## config.mk

```make
export PLATFORM = ihp-sg13g2
export DESIGN_NAME = instr_loader_flat
export DESIGN_NICKNAME = d
export VERILOG_FILES = /design/src/rtl/instr_loader_pkg.sv /design/src/rtl/instr_loader_if.sv /design/src/rtl/instr_loader.sv /design/src/flat_wrapper.sv
export SDC_FILE = /design/constraint.sdc
export NUM_CORES = 1
export LEC_CHECK = 0
export BUFFER_PORTS_ARGS = -buffer_cell sg13g2_buf_1
export CAP_MARGIN = 10
export CORE_ASPECT_RATIO = 0.5
export CORE_MARGIN = 35
export CORE_UTILIZATION = 57
export DETAILED_ROUTE_END_ITERATION = 16
export GPL_TIMING_DRIVEN = 0
export PLACE_DENSITY = 0.91
export SKIP_LAST_GASP = 1
export SLEW_MARGIN = 0
export SYNTH_ARGS = -nofsm -noshare
export SYNTH_HDL_FRONTEND = slang
export SYNTH_SLANG_ARGS = --single-unit
export TNS_END_PERCENT = 50
```

## constraint.sdc

```tcl
create_clock -name clk -period 3.6 [get_ports clk]
set_input_delay 0.18 -clock clk [delete_from_list [all_inputs] [get_ports clk]]
set_output_delay 0.18 -clock clk [all_outputs]
set_load 0.01 [all_outputs]
```

## src/rtl/instr_loader_pkg.sv

```systemverilog
// Shared CPU definitions for the boot-time instruction loader.
package instr_loader_pkg;

   typedef enum logic [1:0] {
      IDLE  = 2'd0,
      LOAD  = 2'd1,
      WRITE = 2'd2,
      DONE  = 2'd3
   } loader_state_t;

   localparam int INSTR_W         = 32;
   localparam int BYTES_PER_INSTR = 4;
   localparam int BYTE_W          = 8;

endpackage

```

## src/rtl/instr_loader_if.sv

```systemverilog
// Byte-stream handshake from the host plus the instruction memory write port.
interface instr_loader_if;
   import instr_loader_pkg::*;

   logic               rx_valid;
   logic [BYTE_W-1:0]  rx_data;
   logic               rx_ready;
   logic               mem_we;
   logic [INSTR_W-1:0] mem_addr;
   logic [INSTR_W-1:0] mem_wdata;

   modport master (
      input  rx_valid, rx_data,
      output rx_ready, mem_we, mem_addr, mem_wdata
   );

   modport slave (
      output rx_valid, rx_data,
      input  rx_ready, mem_we, mem_addr, mem_wdata
   );

endinterface

```

## src/rtl/instr_loader.sv

```systemverilog
// Assembles a little-endian byte stream into instruction words and writes them
// to consecutive instruction memory slots, holding the CPU in reset until done.
module instr_loader
   import instr_loader_pkg::*;
#(
   parameter int DEPTH  = 32,
   parameter int ADDR_W = 5
) (
   input  logic              clk,
   input  logic              rst_n,
   input  logic              start,
   input  logic [ADDR_W:0]   word_count,
   instr_loader_if.master    bus,
   output logic              busy,
   output logic              done,
   output logic              err,
   output logic              cpu_hold
);

   localparam logic [ADDR_W:0] DEPTH_W  = (ADDR_W+1)'(DEPTH);
   localparam logic [1:0]      LAST_BYTE = 2'(BYTES_PER_INSTR - 1);

   loader_state_t      state;
   loader_state_t      state_next;
   logic [ADDR_W:0]    count;
   logic [ADDR_W-1:0]  word_idx;
   logic [1:0]         byte_idx;
   logic [INSTR_W-1:0] asm_word;
   logic [INSTR_W-1:0] asm_next;

   logic can_start;
   logic too_big;
   logic start_ok;
   logic handshake;
   logic last_byte;
   logic last_word;

   assign can_start = (state == IDLE) || (state == DONE);
   assign too_big   = word_count > DEPTH_W;
   assign start_ok  = start && can_start && (word_count != '0) && !too_big;
   assign handshake = bus.rx_valid && bus.rx_ready;
   assign last_byte = byte_idx == LAST_BYTE;
   assign last_word = {1'b0, word_idx} == (count - (ADDR_W+1)'(1));

   // The incoming byte replaces its lane so the final word is ready the same cycle.
   always_comb begin
      asm_next = asm_word;
      asm_next[{byte_idx, 3'b000} +: BYTE_W] = bus.rx_data;
   end

   always_ff @(posedge clk or negedge rst_n) begin
      if (!rst_n) begin
         state <= IDLE;
      end else begin
         state <= state_next;
      end
   end

   always_comb begin
      state_next   = state;
      bus.rx_ready = 1'b0;
      busy         = 1'b0;
      done         = 1'b0;
      cpu_hold     = 1'b1;
      case (state)
         IDLE, DONE: begin
            done     = (state == DONE);
            cpu_hold = (state != DONE);
            if (start) begin
               if (word_count == '0) begin
                  state_next = DONE;
               end else if (!too_big) begin
                  state_next = LOAD;
               end
            end
         end
         LOAD: begin
            bus.rx_ready = 1'b1;
            busy         = 1'b1;
            if (handshake && last_byte) begin
               state_next = WRITE;
            end
         end
         WRITE: begin
            busy       = 1'b1;
            state_next = last_word ? DONE : LOAD;
         end
         default: begin
            state_next = IDLE;
         end
      endcase
   end

   // Write strobe, address and data are registered so they are stable for the
   // whole WRITE cycle; the memory captures them on the following edge.
   always_ff @(posedge clk or negedge rst_n) begin
      if (!rst_n) begin
         count         <= '0;
         word_idx      <= '0;
         byte_idx      <= '0;
         asm_word      <= '0;
         err           <= 1'b0;
         bus.mem_we    <= 1'b0;
         bus.mem_addr  <= '0;
         bus.mem_wdata <= '0;
      end else begin
         bus.mem_we <= 1'b0;
         err        <= start && can_start && too_big;
         if (start_ok) begin
            count    <= word_count;
            word_idx <= '0;
            byte_idx <= '0;
         end
         if (state == LOAD && handshake) begin
            asm_word <= asm_next;
            byte_idx <= byte_idx + 2'd1;
            if (last_byte) begin
               bus.mem_we    <= 1'b1;
               bus.mem_addr  <= {{(INSTR_W-ADDR_W-2){1'b0}}, word_idx, 2'b00};
               bus.mem_wdata <= asm_next;
            end
         end
         if (state == WRITE && !last_word) begin
            word_idx <= word_idx + ADDR_W'(1);
            byte_idx <= '0;
         end
      end
   end

endmodule

```

## src/flat_wrapper.sv

```systemverilog
// flat-port wrapper written by rule: the top's interface ports become plain ports
module instr_loader_flat import instr_loader_pkg::*;
#(
   parameter int DEPTH  = 32,
   parameter int ADDR_W = 5
)
  (clk, rst_n, start, word_count, busy, done, err, cpu_hold, bus_rx_valid, bus_rx_data, bus_rx_ready, bus_mem_we, bus_mem_addr, bus_mem_wdata);
  instr_loader_if bus_i ();
  input  logic clk;
  input  logic rst_n;
  input  logic start;
  input  logic [ADDR_W:0] word_count;
  output logic busy;
  output logic done;
  output logic err;
  output logic cpu_hold;
  input wire logic [$bits(bus_i.rx_valid)-1:0] bus_rx_valid;
  input wire logic [$bits(bus_i.rx_data)-1:0] bus_rx_data;
  output wire logic [$bits(bus_i.rx_ready)-1:0] bus_rx_ready;
  output wire logic [$bits(bus_i.mem_we)-1:0] bus_mem_we;
  output wire logic [$bits(bus_i.mem_addr)-1:0] bus_mem_addr;
  output wire logic [$bits(bus_i.mem_wdata)-1:0] bus_mem_wdata;
  assign bus_i.rx_valid = bus_rx_valid;
  assign bus_i.rx_data = bus_rx_data;
  assign bus_rx_ready = bus_i.rx_ready;
  assign bus_mem_we = bus_i.mem_we;
  assign bus_mem_addr = bus_i.mem_addr;
  assign bus_mem_wdata = bus_i.mem_wdata;
  instr_loader #(.DEPTH(DEPTH), .ADDR_W(ADDR_W)) u_core (.clk(clk), .rst_n(rst_n), .start(start), .word_count(word_count), .bus(bus_i), .busy(busy), .done(done), .err(err), .cpu_hold(cpu_hold));
endmodule
```

## ihp-sg13g2_excerpts/config.mk

```make
# Excerpt of ihp-sg13g2/config.mk
# The design's config.mk overrides what is set with ?=.
export DONT_USE_CELLS += \
sg13g2_lgcp_1 \
sg13g2_sighold \
sg13g2_slgcp_1 \
sg13g2_dfrbp_2
export CORE_MARGIN ?= 17.5
export PLACE_DENSITY ?= 0.65
export MIN_ROUTING_LAYER    ?= Metal2
export MAX_ROUTING_LAYER    ?= Metal5
```

## ihp-sg13g2_excerpts/tech.lef

```lef
# Excerpt of ihp-sg13g2/lef/sg13g2_tech.lef
LAYER Metal1
  TYPE ROUTING ;
  DIRECTION HORIZONTAL ;
  PITCH 0.42 ;
  WIDTH 0.16 ;
END Metal1
LAYER Metal2
  TYPE ROUTING ;
  DIRECTION VERTICAL ;
  PITCH 0.48 ;
  WIDTH 0.20 ;
END Metal2
LAYER Metal3
  TYPE ROUTING ;
  DIRECTION HORIZONTAL ;
  PITCH 0.42 ;
  WIDTH 0.20 ;
END Metal3
LAYER Metal4
  TYPE ROUTING ;
  DIRECTION VERTICAL ;
  PITCH 0.48 ;
  WIDTH 0.20 ;
END Metal4
LAYER Metal5
  TYPE ROUTING ;
  DIRECTION HORIZONTAL ;
  PITCH 0.42 ;
  WIDTH 0.20 ;
END Metal5
# Excerpt of ihp-sg13g2/lef/sg13g2_stdcell.lef
SITE CoreSite
  CLASS CORE ;
  SIZE 0.48 BY 3.78 ;
END CoreSite
```

## ihp-sg13g2_excerpts/setRC.tcl

```tcl
# Excerpt of ihp-sg13g2/setRC.tcl
# kohm/um and pF/um, for estimates until the routed wires are extracted.
set_layer_rc -layer Metal2 -resistance 2.53519E-03 -capacitance 1.69121E-04
set_layer_rc -layer Metal3 -resistance 1.54329E-03 -capacitance 1.82832E-04
set_layer_rc -layer Metal4 -resistance 6.31424E-04 -capacitance 1.66454E-04
set_layer_rc -layer Metal5 -resistance 6.84051E-04 -capacitance 8.57431E-05
set_wire_rc -signal -resistance 2.07259E-03 -capacitance 1.73072E-04
set_wire_rc -clock -resistance 2.48603E-03 -capacitance 1.44812E-04
```

## ihp-sg13g2_excerpts/cells.lib

```liberty
/* Parts of the Liberty data used for synthesis and timing (excerpt, values as in the source). It
   holds, for a selection of cell families, the type with the most total area after synthesis of the
   first run. Some cells of the worst setup path after synthesis of the first run are included. Some
   of that path's arcs have their delay table, with only the index points near the path's slews and
   loads. Further tables are examples, with their first few index points only. Other cells,
   attributes and tables are omitted. */
/* ihp-sg13g2/lib/sg13g2_stdcell_typ_1p20V_25C.lib */
library (sg13g2_stdcell_typ_1p20V_25C) {
  delay_model : table_lookup;
  capacitive_load_unit (1,pf);
  leakage_power_unit : "1pW";
  time_unit : "1ns";
  voltage_unit : "1V";
  nom_temperature : 25;
  nom_voltage : 1.2;
  operating_conditions (sg13g2_stdcell_typ_1p20V_25C) {
    process : 1;
    temperature : 25;
    voltage : 1.2;
  }
  power_lut_template (POWER_7x7ds1) {
    variable_1 : input_transition_time;
    variable_2 : total_output_net_capacitance;
  }
  lu_table_template (TIMING_DELAY_7x7ds1) {
    variable_1 : input_net_transition;
    variable_2 : total_output_net_capacitance;
  }
  power_lut_template (passive_POWER_7x1ds1) {
    variable_1 : input_transition_time;
  }
  cell (sg13g2_and4_1) {
    area : 14.5152;
    pin (X) {
      direction : "output";
      function : "(A*B*C*D)";
      max_capacitance : 0.3;
      timing () {
        related_pin : "D";
        timing_sense : positive_unate;
        timing_type : combinational;
        cell_rise (TIMING_DELAY_7x7ds1) {
          index_1 ("0.0966, 0.174, 0.3294");
          index_2 ("0.001, 0.0234, 0.039");
          values ( \
            "0.167619, 0.250848, 0.296248", \
            "0.188147, 0.272422, 0.317811", \
            "0.219707, 0.306693, 0.352879" \
          );
        }
      }
    }
    pin (A) {
      direction : "input";
      capacitance : 0.00236977;
      rise_capacitance : 0.0023564;
      fall_capacitance : 0.00238314;
    }
    pin (B) {
      direction : "input";
      capacitance : 0.00249579;
      rise_capacitance : 0.00253026;
      fall_capacitance : 0.00246131;
    }
    pin (C) {
      direction : "input";
      capacitance : 0.00249119;
      rise_capacitance : 0.00253497;
      fall_capacitance : 0.00244741;
    }
    pin (D) {
      direction : "input";
      capacitance : 0.00249915;
      rise_capacitance : 0.00255237;
      fall_capacitance : 0.00244592;
    }
  }
  cell (sg13g2_buf_1) {
    area : 7.2576;
    cell_leakage_power : 110.317;
    pin (X) {
      direction : "output";
      function : "A";
      max_capacitance : 0.3;
    }
    pin (A) {
      direction : "input";
      capacitance : 0.00226339;
      rise_capacitance : 0.00229273;
      fall_capacitance : 0.00223405;
    }
  }
  cell (sg13g2_dfrbpq_1) {
    area : 48.9888;
    cell_leakage_power : 510.516;
    pin (Q) {
      direction : "output";
      function : "IQ";
      max_capacitance : 0.3;
      timing () {
        related_pin : "CLK";
        timing_sense : non_unate;
        timing_type : rising_edge;
        cell_fall (TIMING_DELAY_7x7ds1) {
          index_1 ("0.0186, 0.0966");
          index_2 ("0.001, 0.0234");
          values ( \
            "0.154285, 0.209118", \
            "0.191894, 0.246853" \
          );
        }
      }
    }
    pin (CLK) {
      direction : "input";
      capacitance : 0.00276968;
      rise_capacitance : 0.00296935;
      fall_capacitance : 0.00253673;
      internal_power () {
        rise_power (passive_POWER_7x1ds1) {
          index_1 ("0.0186, 0.0966, 0.174");
          values ( \
            "0.0110468, 0.0106605, 0.0106869" \
          );
        }
      }
    }
    pin (D) {
      direction : "input";
      capacitance : 0.00141962;
      rise_capacitance : 0.00140953;
      fall_capacitance : 0.00142972;
    }
    pin (RESET_B) {
      direction : "input";
      capacitance : 0.00508666;
      rise_capacitance : 0.00509659;
      fall_capacitance : 0.00507838;
    }
    ff (IQ,IQN) {
      clear : "RESET_B'";
      clocked_on : "CLK";
      next_state : "D";
    }
  }
  cell (sg13g2_inv_1) {
    area : 5.4432;
    cell_leakage_power : 63.0032;
    pin (Y) {
      direction : "output";
      function : "!(A)";
      max_capacitance : 0.3;
    }
    pin (A) {
      direction : "input";
      capacitance : 0.00286745;
      rise_capacitance : 0.0029192;
      fall_capacitance : 0.00281571;
    }
  }
  cell (sg13g2_mux2_1) {
    area : 18.144;
    cell_leakage_power : 246.339;
    pin (X) {
      direction : "output";
      function : "(!S*A0)+(S*A1)";
      max_capacitance : 0.3;
      internal_power () {
        related_pin : "S";
        rise_power (POWER_7x7ds1) {
          index_1 ("0.0186, 0.0966");
          index_2 ("0.001, 0.0234");
          values ( \
            "0.00907677, 0.00945737", \
            "0.00898543, 0.00934673" \
          );
        }
      }
    }
    pin (A0) {
      direction : "input";
      capacitance : 0.00278055;
      rise_capacitance : 0.00282301;
      fall_capacitance : 0.00273808;
    }
    pin (A1) {
      direction : "input";
      capacitance : 0.00288461;
      rise_capacitance : 0.0029269;
      fall_capacitance : 0.00284232;
    }
    pin (S) {
      direction : "input";
      capacitance : 0.00505031;
      rise_capacitance : 0.00509659;
      fall_capacitance : 0.00500403;
    }
  }
  cell (sg13g2_nor4_2) {
    area : 21.7728;
    pin (Y) {
      direction : "output";
      function : "!(A+B+C+D)";
      max_capacitance : 0.6;
      timing () {
        related_pin : "A";
        timing_sense : negative_unate;
        timing_type : combinational;
        cell_rise (TIMING_DELAY_7x7ds1) {
          index_1 ("0.0186, 0.0966");
          index_2 ("0.001, 0.0468");
          values ( \
            "0.111204, 0.386114", \
            "0.13666, 0.41212" \
          );
        }
      }
    }
    pin (A) {
      direction : "input";
      capacitance : 0.00575888;
      rise_capacitance : 0.00569235;
      fall_capacitance : 0.0058254;
    }
    pin (B) {
      direction : "input";
      capacitance : 0.00571716;
      rise_capacitance : 0.00569981;
      fall_capacitance : 0.0057345;
    }
    pin (C) {
      direction : "input";
      capacitance : 0.00567206;
      rise_capacitance : 0.00570015;
      fall_capacitance : 0.00564397;
    }
    pin (D) {
      direction : "input";
      capacitance : 0.00553397;
      rise_capacitance : 0.00571868;
      fall_capacitance : 0.00534926;
    }
  }
  cell (sg13g2_o21ai_1) {
    area : 9.072;
    cell_leakage_power : 126.64;
    pin (Y) {
      direction : "output";
      function : "!((A1+A2)*B1)";
      max_capacitance : 0.3;
      timing () {
        related_pin : "A1";
        timing_sense : negative_unate;
        timing_type : combinational;
        cell_rise (TIMING_DELAY_7x7ds1) {
          index_1 ("0.0966, 0.174, 0.3294");
          index_2 ("0.001, 0.0234");
          values ( \
            "0.0953483, 0.256032", \
            "0.113884, 0.283765", \
            "0.14018, 0.334521" \
          );
        }
      }
    }
    pin (A1) {
      direction : "input";
      capacitance : 0.00337155;
      rise_capacitance : 0.00346418;
      fall_capacitance : 0.00327892;
    }
    pin (A2) {
      direction : "input";
      capacitance : 0.0033406;
      rise_capacitance : 0.00352754;
      fall_capacitance : 0.00315366;
    }
    pin (B1) {
      direction : "input";
      capacitance : 0.00320963;
      rise_capacitance : 0.00329962;
      fall_capacitance : 0.00311964;
    }
  }
}
```

# Yosys cells after proc, flatten, opt, wreduce, memory -nomap -nowiden
# Index checks and enable logic that the tools add are counted.
# totals
ff_bits	86
latch_bits	0
mem_bits_rw	0
rom_bits	0
wordCells	63
n_memories	0
# op_classes
n_addsub	4
mul	0
div	0
magnitude_cmp	1
n_eq_ne	9
shift	2
muxes	18
bitwise	0
n_reduce_logical	20
# ops
cell	n
$bwmux 32	1
$shift 8x7->32 const A	1
$shiftx 8x7->32	1
$mux 2	8
$mux 5	2
$logic_and 1x1->1	8
$neg 5->7	1
$eq 2x2->1 const B	3
$eq 5x6->1	1
$gt 6x6->1 const B	1
$logic_not 6->1	1
$mux 1	6
$pmux 2 s3	1
$reduce_bool 6->1	1
$sub 6x1->6 const B	1
$add 5x1->5 const B	1
$ne 2x2->1 const B	2
$reduce_or 2->1	2
$ne 3x3->1 const B	1
$reduce_and 3->1	1
$reduce_bool 3->1	1
$add 2x1->2 const B	1
$eq 2x1->1 const B	1
$logic_not 1->1	2
other kinds (5)	5

# Longest topological paths before layout
# Gate-level depths: netlist of the first run.
# logic_depth
ltp_word	8
depth_mapped	7

# Worst setup path before layout of the first run
# No wires, ideal clock.
# synth_path
path_type	reg2reg
from	reg u_core.count[1]
to	reg u_core.byte_idx[0]
setup_ns	0.129
t_arrival_ns	1.096
required_ns	3.471
slack_ns	2.375
stages_incl_launch_ff	7
path_buffers	0
synth_period_minus_slack_ns	1.225
path_cell_list	dfrbpq_1 nor4_2 and4_1 nor4_1 nor4_2 o21ai_1 o21ai_1
# synth_via
elab_chain_cells	5
elab_cells_between_ends	6
classes_between	1 x add/sub; 1 x eq/ne; 1 x mux; 3 x reduce/logical
# synth_rtl
element	line_no	source
start, declared	instr_loader.sv:25	logic [ADDR_W:0] count;
start signal, assigned	instr_loader.sv:110	count <= word_count;
$sub 6x1->6 (*)	instr_loader.sv:43	assign last_word = {1'b0, word_idx} == (count - (ADDR_W+1)'(1));
$eq 5x6->1 (*)	instr_loader.sv:43	
$logic_not 1->1 (*)	instr_loader.sv:123	if (state == WRITE && !last_word) begin
$logic_and 1x1->1 (*)	instr_loader.sv:123	
$reduce_bool 3->1 (no line) / $mux 2 (equally long branches)	n/a	
end signal, assigned	instr_loader.sv:116	byte_idx <= byte_idx + 2'd1;
end, declared	instr_loader.sv:27	logic [1:0] byte_idx;
# Every way passes the cells marked *; elsewhere a longest branch is shown, timed or not.
# A chain may end at the register's enable or synchronous reset.

# Final worst setup path of the first run
# layout_path
from	reg u_core.word_idx[0]
to	reg u_core.word_idx[1]
# layout_via
elab_chain_cells	4
elab_cells_between_ends	6
classes_between	1 x add/sub; 1 x eq/ne; 1 x mux; 3 x reduce/logical
# layout_rtl
element	line_no	source
start, declared	instr_loader.sv:26	logic [ADDR_W-1:0] word_idx;
start signal, assigned	instr_loader.sv:124	word_idx <= word_idx + ADDR_W'(1);
parallel branches: the longest is 4 deep, another holds $add 5x1->5	n/a	
# Several ways; the timed one is not identified.

# Use of the excerpt's cells after synthesis of the first run
# synth_cell_usage
cell_type	n	total_area_um2
dfrbpq_1	78	3821.1
mux2_1	69	1251.9
buf_1	32	232.2
o21ai_1	9	81.6
inv_1	14	76.2
nor4_2	2	43.5
and4_1	2	29.0
types not in the excerpt (25)	59	620.5
all cells	265	6156.3

# Slew, load and delay along the worst setup path after synthesis of the first run
# No wires, ideal clock.
# synth_launch
path_type	reg2reg
launch_clock_arrival_ns	0.0000
# synth_path_arcs
cell_type	pins	edges	input_transition_ns	output_load_pF	arc_delay_ns	out_arrival_ns
dfrbpq_1	CLK to Q	rise to fall	0.0000	0.0229	0.1989	0.1989
nor4_2	A to Y	fall to rise	0.0772	0.0110	0.1902	0.3890
and4_1	D to X	rise to rise	0.1559	0.0030	0.1908	0.5799
nor4_1	B to Y	rise to fall	0.0399	0.0054	0.0502	0.6301
nor4_2	D to Y	fall to rise	0.0552	0.0202	0.1906	0.8206
o21ai_1	A2 to Y	rise to fall	0.2300	0.0160	0.1704	0.9910
o21ai_1	A1 to Y	fall to rise	0.1250	0.0014	0.1052	1.0961
# synth_path_end
t_arrival_ns	1.0961
required_ns	3.4710
slack_ns	2.3748

==> impl_metrics.py, run 1 <==
metrics = {
    "sta": {
        "slew_headroom": 0.877,
        "setup_viol": 0,
        "fmax_ghz": 0.649,
        "setup_ws_ns": 2.06,
        "slew_viol_final": 0,
        "fin_crit_sh": 0.428,
        "drv_fanout": 1,
        "hold_violations": 0,
        "clock-skew-final_ns": 0.00773,
        "setup_tns_ns": 0,
        "holdWs_ns": 0.0895,
        "finalCriticalPeriod_ns": 1.54,
        "worstMarginPinSlew_ns": 0.310,
        "rsz0062_at_grt": "no",
    },
    "yosys": {
        "synth_area_um2": 6160,
        "synth_commonest_cells": "dfrbpq_1, mux2_1, buf_1",
        "ys.warnings.count": 1,
        "yosysTopAreaCell": "dfrbpq_1",
        "syn_avg_cell_area_um2": 23.2,
        "synth_cells": 265,
        "synth-seq-cells": 78,
        "seq_area_frac_synth": 0.621,
        "synth.most_common_cell": "dfrbpq_1",
        "synth_ff_type": "dfrbpq_1",
        "synth_area_leaders": "dfrbpq_1, mux2_1, buf_1",
        "synthDistinctLibCells": 32,
        "synth_top_area_frac": 0.621,
    },
    "placed_design": {
        "globalplace.congestion": 0.589,
        "dp_hpwl_mm": 10.4,
        "portBuffers": 60,
        "place_ws_ns": 2.08,
    },
    "layout": {
        "ff_latch_area_um2": 3820,
        "drive_above_1_share": 0.0665,
        "multi_input_area_um2": 1980,
        "nFillCells": 367,
        "nets": 409,
        "areaGrowthSynthToFinish_pct": 25.0,
        "diodes": 0,
    },
    "clocking": {
        "cts.sinks": 78,
        "post-cts-setup-buffers": 0,
        "clk_path_buf_depth": 2,
        "path_clk_slew_ns": 0.03,
        "htreeDepth": 4,
        "cts_root_buffer": "buf_8",
        "cts-hold-fix-buffers": 0,
        "cts_resized": 0,
        "numCtsBuffers": 17,
        "clk_latency_ns": 0.29,
        "cts_tree": "done",
    },
    "route": {
        "dr.pass1.iters": 4,
        "ant_nets": 0,
        "viasPerCell": 6.11,
        "drc": 0,
        "wirelength_mm": 13.3,
        "drtIter0Drc": 151,
        "num_vias": 2390,
        "wire_per_inst_um": 33.9,
    },
    "job": {
        "drv_cap": 0,
    },
    "worst_setup_path": {
        "reg2reg_depth": 8,
        "worstPathMaxFanout": 8,
        "crit_path_end_kind": "flip-flop",
        "r2r_setup_slack_ns": 2.06,
        "reg2reg_from": "u_core.word_idx[0]",
        "crit_required_ns": 3.75,
        "crit_type": "flip-flop to flip-flop",
        "critical_path_arrival_ns": 1.69,
        "worstReg2RegEnd": "u_core.word_idx[1]",
        "critical_path.startpoint_type": "flip-flop",
    },
    "hold_path": {
        "holdPathEnd": "u_core.count[0]",
        "hold_path.startpoint": "word_count[0]",
        "hold_class": "input pin to flip-flop",
        "whs_path_depth": 2,
    },
    "pwr": {
        "pwr_density_cell_nw_per_um2": 455,
        "power_frac_clock": 0.267,
        "switchingPower_mw": 0.763,
        "p_leak_nw": 209,
        "total_power_mw": 3.50,
        "combPwrFrac": 0.198,
        "seqPwrFrac": 0.534,
        "irDropWorstVdd_mv": 5.05,
        "swShare": 0.218,
        "internal_power_mw": 2.74,
    },
    "status": {
        "status": "complete, but fails checks",
        "violations": "max-fanout violations",
    },
    "die": {
        "start_util": 0.616,
        "die_x_um": 217,
        "core_area_um2": 9990,
        "dieArea_um2": 31100,
        "num_io_pins": 88,
        "num_tap_cells": 0,
        "rows": 18,
        "die_y_um": 143,
    },
    "global_route": {
        "antenna_found_initial": 0,
        "grt-ovfl-total": 0,
        "grt_max_degree": 17,
        "grt_pass1_vias": 2475,
        "grt_pass1_wl_mm": 19.4,
        "gr-usage-all-layers": 0.0574,
    },
}
[flip-flops by register name, summed over array words and instances (netlist names)]
name,cells
u_core.byte_idx,2
u_core.bus.mem_we,1
u_core.count,6
u_core.err,1
u_core.bus.mem_addr,5
u_core.asm_word,24
u_core.word_idx,5
u_core.bus.mem_wdata,32
u_core.state,2
[power groups by stage]
| stage | Clock [mW] | Combinational, mW | Sequential, mW |
|---|---|---|---|
| final | 0.937 | 0.695 | 1.87 |
| after global routing | 0.981 | 0.769 | 1.90 |
| after CTS | 0.949 | 0.714 | 1.87 |
| after detailed placement | 0 | 0.701 | 1.88 |
| after global placement | 0 | 0.661 | 1.86 |
| after floorplan | 0 | 0.419 | 1.87 |
[metrics by stage]
step            util  std cells  area (um^2)
6_report       0.770        391         7690
2_1_floorplan      -        291         6340
5_1_grt        0.770        391         7690
4_1_cts        0.770        391         7690
3_5_place_dp   0.694        372         6930
3_3_place_gp   0.678        351         6780
[area by class of cell]
type | instances | area share
inverters | 14 | 0.00991
flip-flops and latches | 78 | 0.497
clock inverters | 2 | 0.00142
tie cells | 27 | 0.0255
multi-input cells | 137 | 0.258
plain buffers | 35 | 0.0351
clock buffers | 17 | 0.0974
repair buffers | 81 | 0.0764
[worst max-delay path: stages, from the launching register on]
cell	delay [ns]
dfrbpq_1	0.17
buf_2	0.07
buf_1	0.14
nand2b_1	0.13
nand3b_1	0.11
and2_1	0.11
nor4_2	0.30
o21ai_1	0.24
o21ai_1	0.13
[logic make-up (layout without fill, tap and decap cells)]
group                  count (synthesis)  after routing  share of synthesized area
other                                  1             27                    0.00118
XOR/XNOR                               2              2                    0.00472
buffers and inverters                 49            149                     0.0563
multiplexers                          71             71                      0.213
flip-flops                            78             78                      0.621
AND/OR/NAND/NOR                       49             49                     0.0802
AO/OA/AOI/OAI                         15             15                     0.0242
[worst max-delay path by stage]
stage                       start                        to  slack (ns)  cells past startpoint
2_1_floorplan     u_core.count[1]        u_core.byte_idx[0]        2.37                      6
3_3_place_gp                rst_n  u_core.bus.mem_wdata[16]        1.45                      1
3_5_place_dp   u_core.word_idx[0]        u_core.word_idx[1]        2.08                      8
4_1_cts        u_core.word_idx[0]        u_core.byte_idx[0]        2.05                      8
5_1_grt        u_core.word_idx[0]        u_core.word_idx[1]        1.87                      8
6_report       u_core.word_idx[0]        u_core.word_idx[1]        2.06                      8
[metal layers]
metal	wire length, um	GRT usage	up-vias
Metal1	-	-	1183
Metal2	6950	0.146	1116
Metal3	5790	0.0898	89
Metal4	520	0.000999	2
Metal5	3	0	-
[cells in the final DEF, fill, tap and decap left out]
| cell type | count |
|---|---|
| dfrbpq_1 | 78 |
| xor2_1 | 2 |
| tielo | 27 |
| inv_1 | 16 |
| nor3_2 | 1 |
| nand2_1 | 7 |
| nor2b_1 | 1 |
| buf_8 | 1 |
| a221oi_1 | 1 |
| a21o_1 | 2 |
| nor2_1 | 9 |
| o21ai_1 | 9 |
| or3_2 | 1 |
| nor2_2 | 1 |
| and2_1 | 3 |
| mux2_2 | 1 |
| a21oi_1 | 3 |
| mux4_1 | 1 |
| or2_1 | 1 |
| nand3b_1 | 2 |
| buf_16 | 16 |
| nor3_1 | 1 |
| nand3_1 | 6 |
| and4_1 | 2 |
| mux2_1 | 69 |
| buf_4 | 2 |
| buf_2 | 1 |
| or3_1 | 1 |
| nand2b_1 | 4 |
| or4_1 | 1 |
| nor4_1 | 4 |
| buf_1 | 113 |
| nand4_1 | 2 |
| nor4_2 | 2 |
(Power assumes the default switching activity.)
==> run 2, diff against run 1 <==
- CORE_UTILIZATION: 57 -> 48
- PLACE_DENSITY: 0.91 -> 0.82
- clock period: 3.6 -> 1.34 ns (I/O delays scaled with it)
==> run 2 against run 1 <==
Against the previous run: the flow still finishes with violations (max-fanout violations); utilization shrank 11 points; clock power grew to 2.7 times the previous value; register-to-register slack lost 2.0 ns; cell count grew 4.1%; first-iteration DRC count grew 1.3%.
==> impl_metrics.py, run 2 (same netlist as run 1, synthesis figures left out) <==
metrics = {
    "route": {
        "drc": 0,
        "viasPerCell": 5.82,
        "dr.pass1.iters": 4,
        "wirelength_mm": 13.6,
        "drtIter0Drc": 153,
        "wire_per_inst_um": 33.5,
        "ant_nets": 0,
        "num_vias": 2370,
    },
    "die": {
        "num_tap_cells": 0,
        "rows": 20,
        "num_io_pins": 88,
        "start_util": 0.509,
        "core_area_um2": 12100,
        "die_x_um": 230,
        "dieArea_um2": 34500,
        "die_y_um": 150,
    },
    "global_route": {
        "grt-ovfl-total": 0,
        "grt_pass1_vias": 2541,
        "use_metal3": 0.0814,
        "antenna_found_initial": 0,
        "grt_pass1_wl_mm": 19.6,
        "top_usage_layer": "Metal2",
        "metal4_usage": 0,
        "grt_max_degree": 17,
        "gr-usage-all-layers": 0.0521,
        "gr-usage-metal2": 0.133,
    },
    "sta": {
        "worstMarginPinSlew_ns": 0.289,
        "finalCriticalPeriod_ns": 1.29,
        "clock-skew-final_ns": 0.00631,
        "slew_headroom": 0.885,
        "drv_fanout": 1,
        "rsz0062_at_grt": "yes",
        "slew_viol_final": 0,
        "setup_viol": 0,
        "holdWs_ns": 0.0141,
        "fin_crit_sh": 0.966,
        "fmax_ghz": 0.773,
        "hold_violations": 0,
    },
    "worst_setup_path": {
        "r2r_setup_slack_ns": 0.05,
        "worstReg2RegEnd": "u_core.byte_idx[0]",
        "critical_path.startpoint_type": "flip-flop",
        "worstPathMaxFanout": 5,
        "worstSetupStartpoint": "u_core.count[0]",
        "reg2reg_depth": 8,
        "crit_path_end_kind": "flip-flop",
        "reg2reg_from": "u_core.count[0]",
        "critical_path_arrival_ns": 1.45,
        "crit_required_ns": 1.50,
        "crit_type": "flip-flop to flip-flop",
    },
    "layout": {
        "nets": 425,
        "layout_commonest_cell": "buf_1",
        "drive_above_1_share": 0.123,
        "multi_input_area_um2": 2030,
        "diodes": 0,
        "ff_latch_area_um2": 3830,
        "utilization": 0.660,
        "areaGrowthSynthToFinish_pct": 29.6,
        "design_area_um2": 7980,
        "largest_register_ffs": 32,
        "layout_common_cells": "buf_1, dfrbpq_1, mux2_1",
        "top_register": "u_core.bus.mem_wdata",
        "nFillCells": 522,
        "largestRegisters": "u_core.bus.mem_wdata: 32 flops, u_core.asm_word: 24 flops, u_core.count: 6 flops",
        "fin_cells": 407,
    },
    "clocking": {
        "numCtsBuffers": 17,
        "htreeDepth": 4,
        "cts_root_buffer": "buf_8",
        "path_clk_slew_ns": 0.03,
        "clk_path_buf_depth": 2,
        "cts.sinks": 78,
        "cts_tree": "done",
        "clk_latency_ns": 0.29,
    },
    "pwr": {
        "pwr_density_cell_nw_per_um2": 1200,
        "p_leak_nw": 326,
        "irDropWorstVdd_mv": 15.8,
    },
    "job": {
        "drv_cap": 0,
    },
    "status": {
        "violations": "max-fanout violations",
        "status": "complete, but fails checks",
    },
    "placed_design": {
        "globalplace.congestion": 0.543,
        "portBuffers": 60,
        "dp_hpwl_mm": 10.3,
        "place_inst": 373,
        "dpl-instance-area_um2": 6940,
    },
    "hold_path": {
        "hold_class": "input pin to flip-flop",
        "hold_path.startpoint": "bus_rx_data[4]",
        "whs_path_depth": 2,
        "holdPathEnd": "u_core.asm_word[12]",
    },
}
run 2: cell types whose count changed in the layout (fill, tap and decap cells not counted), sizes merged:
cell / change
dlygate4sd3: +7
buf: +9
run 2: final cells by class:
cell class                      instances  area share
Buffer                                 35      0.0339
Clock buffer                           17      0.0939
Clock inverter                          2     0.00136
Inverter                               14     0.00955
Multi-Input combinational cell        137       0.254
Sequential cell                        78       0.480
Tie cell                               27      0.0246
Timing Repair Buffer                   97       0.102
run 2: through the flow:
step / total power [mW] / worst slack (ns) / setup TNS [ns]
final: 9.56 / 0.0460 / 0
after floorplan: 6.15 / 0.115 / 0
after global routing: 9.96 / -0.0427 / -0.303
after detailed placement: 6.93 / -0.188 / -2.68
after global placement: 6.79 / -0.705 / -53.16
after CTS: 9.54 / -0.0677 / -0.348
run 2: how the worst max path moves through the flow:
stage / end / slack (ns)
final: u_core.byte_idx[0] / 0.05
after global routing: u_core.bus.mem_wdata[20] / -0.04
after CTS: u_core.asm_word[11] / -0.07
after detailed placement: u_core.byte_idx[1] / -0.19
after global placement: u_core.bus.mem_addr[5] / -0.70
after floorplan: u_core.byte_idx[0] / 0.11
run 2: report_power, final:
group / switching [mW] / internal [mW] / total [mW]
Clock: 0.734 / 1.79 / 2.52
Combinational: 0.915 / 1.08 / 1.99
Sequential: 0.443 / 4.60 / 5.05
run 2: metal layers:
metal	up-vias	share of wire	wire [um]
Metal4	0	0.025	339
Metal2	1097	0.57	7710
Metal3	58	0.41	5570
Metal5	-	0	0
Metal1	1215	-	-
run 2: repair_timing:
item	4_1_cts	5_1_grt
gates cloned	0	0
hold buffers	7	0
resized for setup	12	14
setup endpoints to repair	53	46
endpoints found under the hold margin	11	0
setup buffers	4	4
pin swaps	5	6
run 2: critical path, cell delays in order, from the launching register on:
cell and delay, ns:
dfrbpq_2 0.21, nor4_2 0.13, buf_2 0.13, and4_1 0.17, nor4_2 0.05, nor4_2 0.15
o21ai_1 0.11, buf_4 0.11, o21ai_1 0.10
==> run 3, diff against run 2 <==
- CELL_PAD_IN_SITES_DETAIL_PLACEMENT: default -> 1
- CELL_PAD_IN_SITES_GLOBAL_PLACEMENT: default -> 1
- CORE_ASPECT_RATIO: 0.5 -> default
- CORE_UTILIZATION: 48 -> 39
- PLACE_DENSITY: 0.82 -> 0.8
==> run 3 against run 2 <==
Against the previous run: the run still ends with max-fanout violations unresolved; hold slack better by 0.026 ns; global-route usage is 0.33 points lower; clock power is 40% lower; utilization is 15 points lower; clock skew is 0.0052 ns higher; combinational power is 4% higher; non-clock buffer count is 16 higher; sequential share of layout area is 1.1 points higher; wire length is 3.9% higher; die area is 11% higher; critical endpoint is now u_core.word_idx[4]; largest power group unchanged; highest routed layer unchanged.
==> impl_metrics.py, run 3 (same netlist as run 1, synthesis figures left out) <==
metrics = {
    "global_route": {
        "antenna_found_initial": 0,
        "gr-usage-all-layers": 0.0488,
        "grt_pass1_wl_mm": 20.5,
        "grt-ovfl-total": 0,
        "grt_pass1_vias": 2611,
        "grt_max_degree": 17,
    },
    "pwr": {
        "total_power_mw": 8.59,
        "irDropWorstVdd_mv": 12.9,
        "p_leak_nw": 473,
        "pwr_density_cell_nw_per_um2": 1100,
    },
    "worst_setup_path": {
        "critical_path_arrival_ns": 1.52,
        "critical_path.startpoint_type": "flip-flop",
        "worstPathMaxFanout": 4,
        "crit_required_ns": 1.56,
        "cpPeakStageDelay_ns": 0.21,
        "cp_cell_sequence": "nor4_2 > and4_1 > nor4_2 > nor4_2 > buf_2 > nor3_2 > mux2_1",
        "critPathMostFrequentCell": "nor4_2",
        "critical-path-slowest-cell": "nor4_2",
        "crit_path_end_kind": "flip-flop",
        "crit_type": "flip-flop to flip-flop",
    },
    "die": {
        "rows": 32,
        "die_y_um": 196,
        "die_x_um": 196,
        "dieArea_um2": 38300,
        "core_area_um2": 15200,
        "num_io_pins": 88,
        "start_util": 0.406,
        "num_tap_cells": 0,
    },
    "layout": {
        "largest_register_ffs": 32,
        "largestRegisters": "u_core.bus.mem_wdata: 32 flops, u_core.asm_word: 24 flops, u_core.count: 6 flops",
        "nFillCells": 950,
        "multi_input_area_um2": 2010,
        "diodes": 0,
        "nets": 441,
        "areaGrowthSynthToFinish_pct": 26.7,
        "ff_latch_area_um2": 3830,
        "drive_above_1_share": 0.111,
        "utilization": 0.515,
        "layout_common_cells": "buf_1, dfrbpq_1, mux2_1",
        "top_register": "u_core.bus.mem_wdata",
        "layout_commonest_cell": "buf_1",
    },
    "sta": {
        "drv_fanout": 1,
        "holdWs_ns": 0.0404,
        "setup_ws_ns": 0.0325,
        "fmax_ghz": 0.765,
        "worstMarginPinSlew_ns": 0.264,
        "hold_violations": 0,
        "slew_viol_final": 0,
        "setup_tns_ns": 0,
        "finalCriticalPeriod_ns": 1.31,
        "setup_viol": 0,
        "clock-skew-final_ns": 0.0115,
        "slew_headroom": 0.895,
        "fin_crit_sh": 0.976,
        "rsz0062_at_grt": "yes",
    },
    "clocking": {
        "htreeDepth": 4,
        "path_clk_slew_ns": 0.03,
        "numCtsBuffers": 17,
        "cts_root_buffer": "buf_4",
        "clk_path_buf_depth": 2,
        "clk_latency_ns": 0.34,
        "cts_tree": "done",
        "cts.sinks": 78,
    },
    "job": {
        "drv_cap": 0,
    },
    "route": {
        "num_vias": 2399,
        "ant_nets": 0,
        "dr.pass1.iters": 4,
        "wirelength_mm": 14.2,
        "drtIter0Drc": 83,
        "drc": 0,
        "wire_per_inst_um": 33.5,
        "viasPerCell": 5.67,
    },
    "hold_path": {
        "hold_class": "input pin to async pin",
    },
    "status": {
        "violations": "max-fanout violations",
        "status": "complete, but fails checks",
    },
    "placed_design": {
        "globalplace.congestion": 0.546,
        "place_ws_ns": -0.191,
        "portBuffers": 60,
        "dp_hpwl_mm": 11.0,
    },
}
[run 3: cell types whose count changed in the layout (fill, tap and decap cells not counted), sizes merged]
| cell | previous run | this run |
|---|---|---|
| dlygate4sd3 | 7 | 15 |
| buf | 142 | 150 |
[run 3: layout make-up]
cell class                      instances  area share
Buffer                                 35      0.0347
Clock buffer                           17      0.0502
Clock inverter                          2     0.00140
Inverter                               14     0.00977
Multi-Input combinational cell        137       0.258
Sequential cell                        78       0.491
Tie cell                               27      0.0251
Timing Repair Buffer                  113       0.130
[run 3: what timing repair did]
action	CTS	global route
endpoints found under the hold margin	40	0
resized for setup	6	15
hold buffers	15	0
setup buffers	7	11
endpoints found under the setup margin	53	62
pin swaps	4	11
[run 3: report_power, final]
| group | internal [mW] | switching, mW |
|---|---|---|
| Sequential | 4.60 | 0.414 |
| Combinational | 1.12 | 0.939 |
| Clock | 0.904 | 0.608 |
[run 3: worst paths after layout]
path                                      from                        to  slack [ns]  depth (start not counted)
min in group clk                  bus_rx_valid        u_core.byte_idx[0]        0.05                          4
max                            u_core.count[0]        u_core.word_idx[4]        0.03                          7
max in group asynchronous                rst_n        u_core.asm_word[7]        0.40                          6
min                                      rst_n        u_core.word_idx[3]        0.04                          2
min reg2reg                u_core.asm_word[18]  u_core.bus.mem_wdata[18]        0.31                          1
max reg2reg                    u_core.count[0]        u_core.word_idx[4]        0.03                          7
[run 3: metrics by stage]
stage                     instances  cell area, um^2
final                           423             7800
after global routing            423             7800
after CTS                       413             7670
after detailed placement        372             6930
after global placement          351             6780
after floorplan                 291             6340
[run 3: worst max-delay path, delay by kind of cell, from the launching register on]
family,cells,cell delay (ns)
flip-flops,1,0.20
multiplexers,1,0.13
AND/OR/NAND/NOR,5,0.72
buffers and inverters,1,0.15
[run 3: routing by layer]
metal / track usage / up-vias / wire length (um)
Metal5: 0 / - / 0
Metal4: 0 / 0 / 63
Metal3: 0.0816 / 12 / 6540
Metal2: 0.117 / 1137 / 7550
Metal1: - / 1250 / -
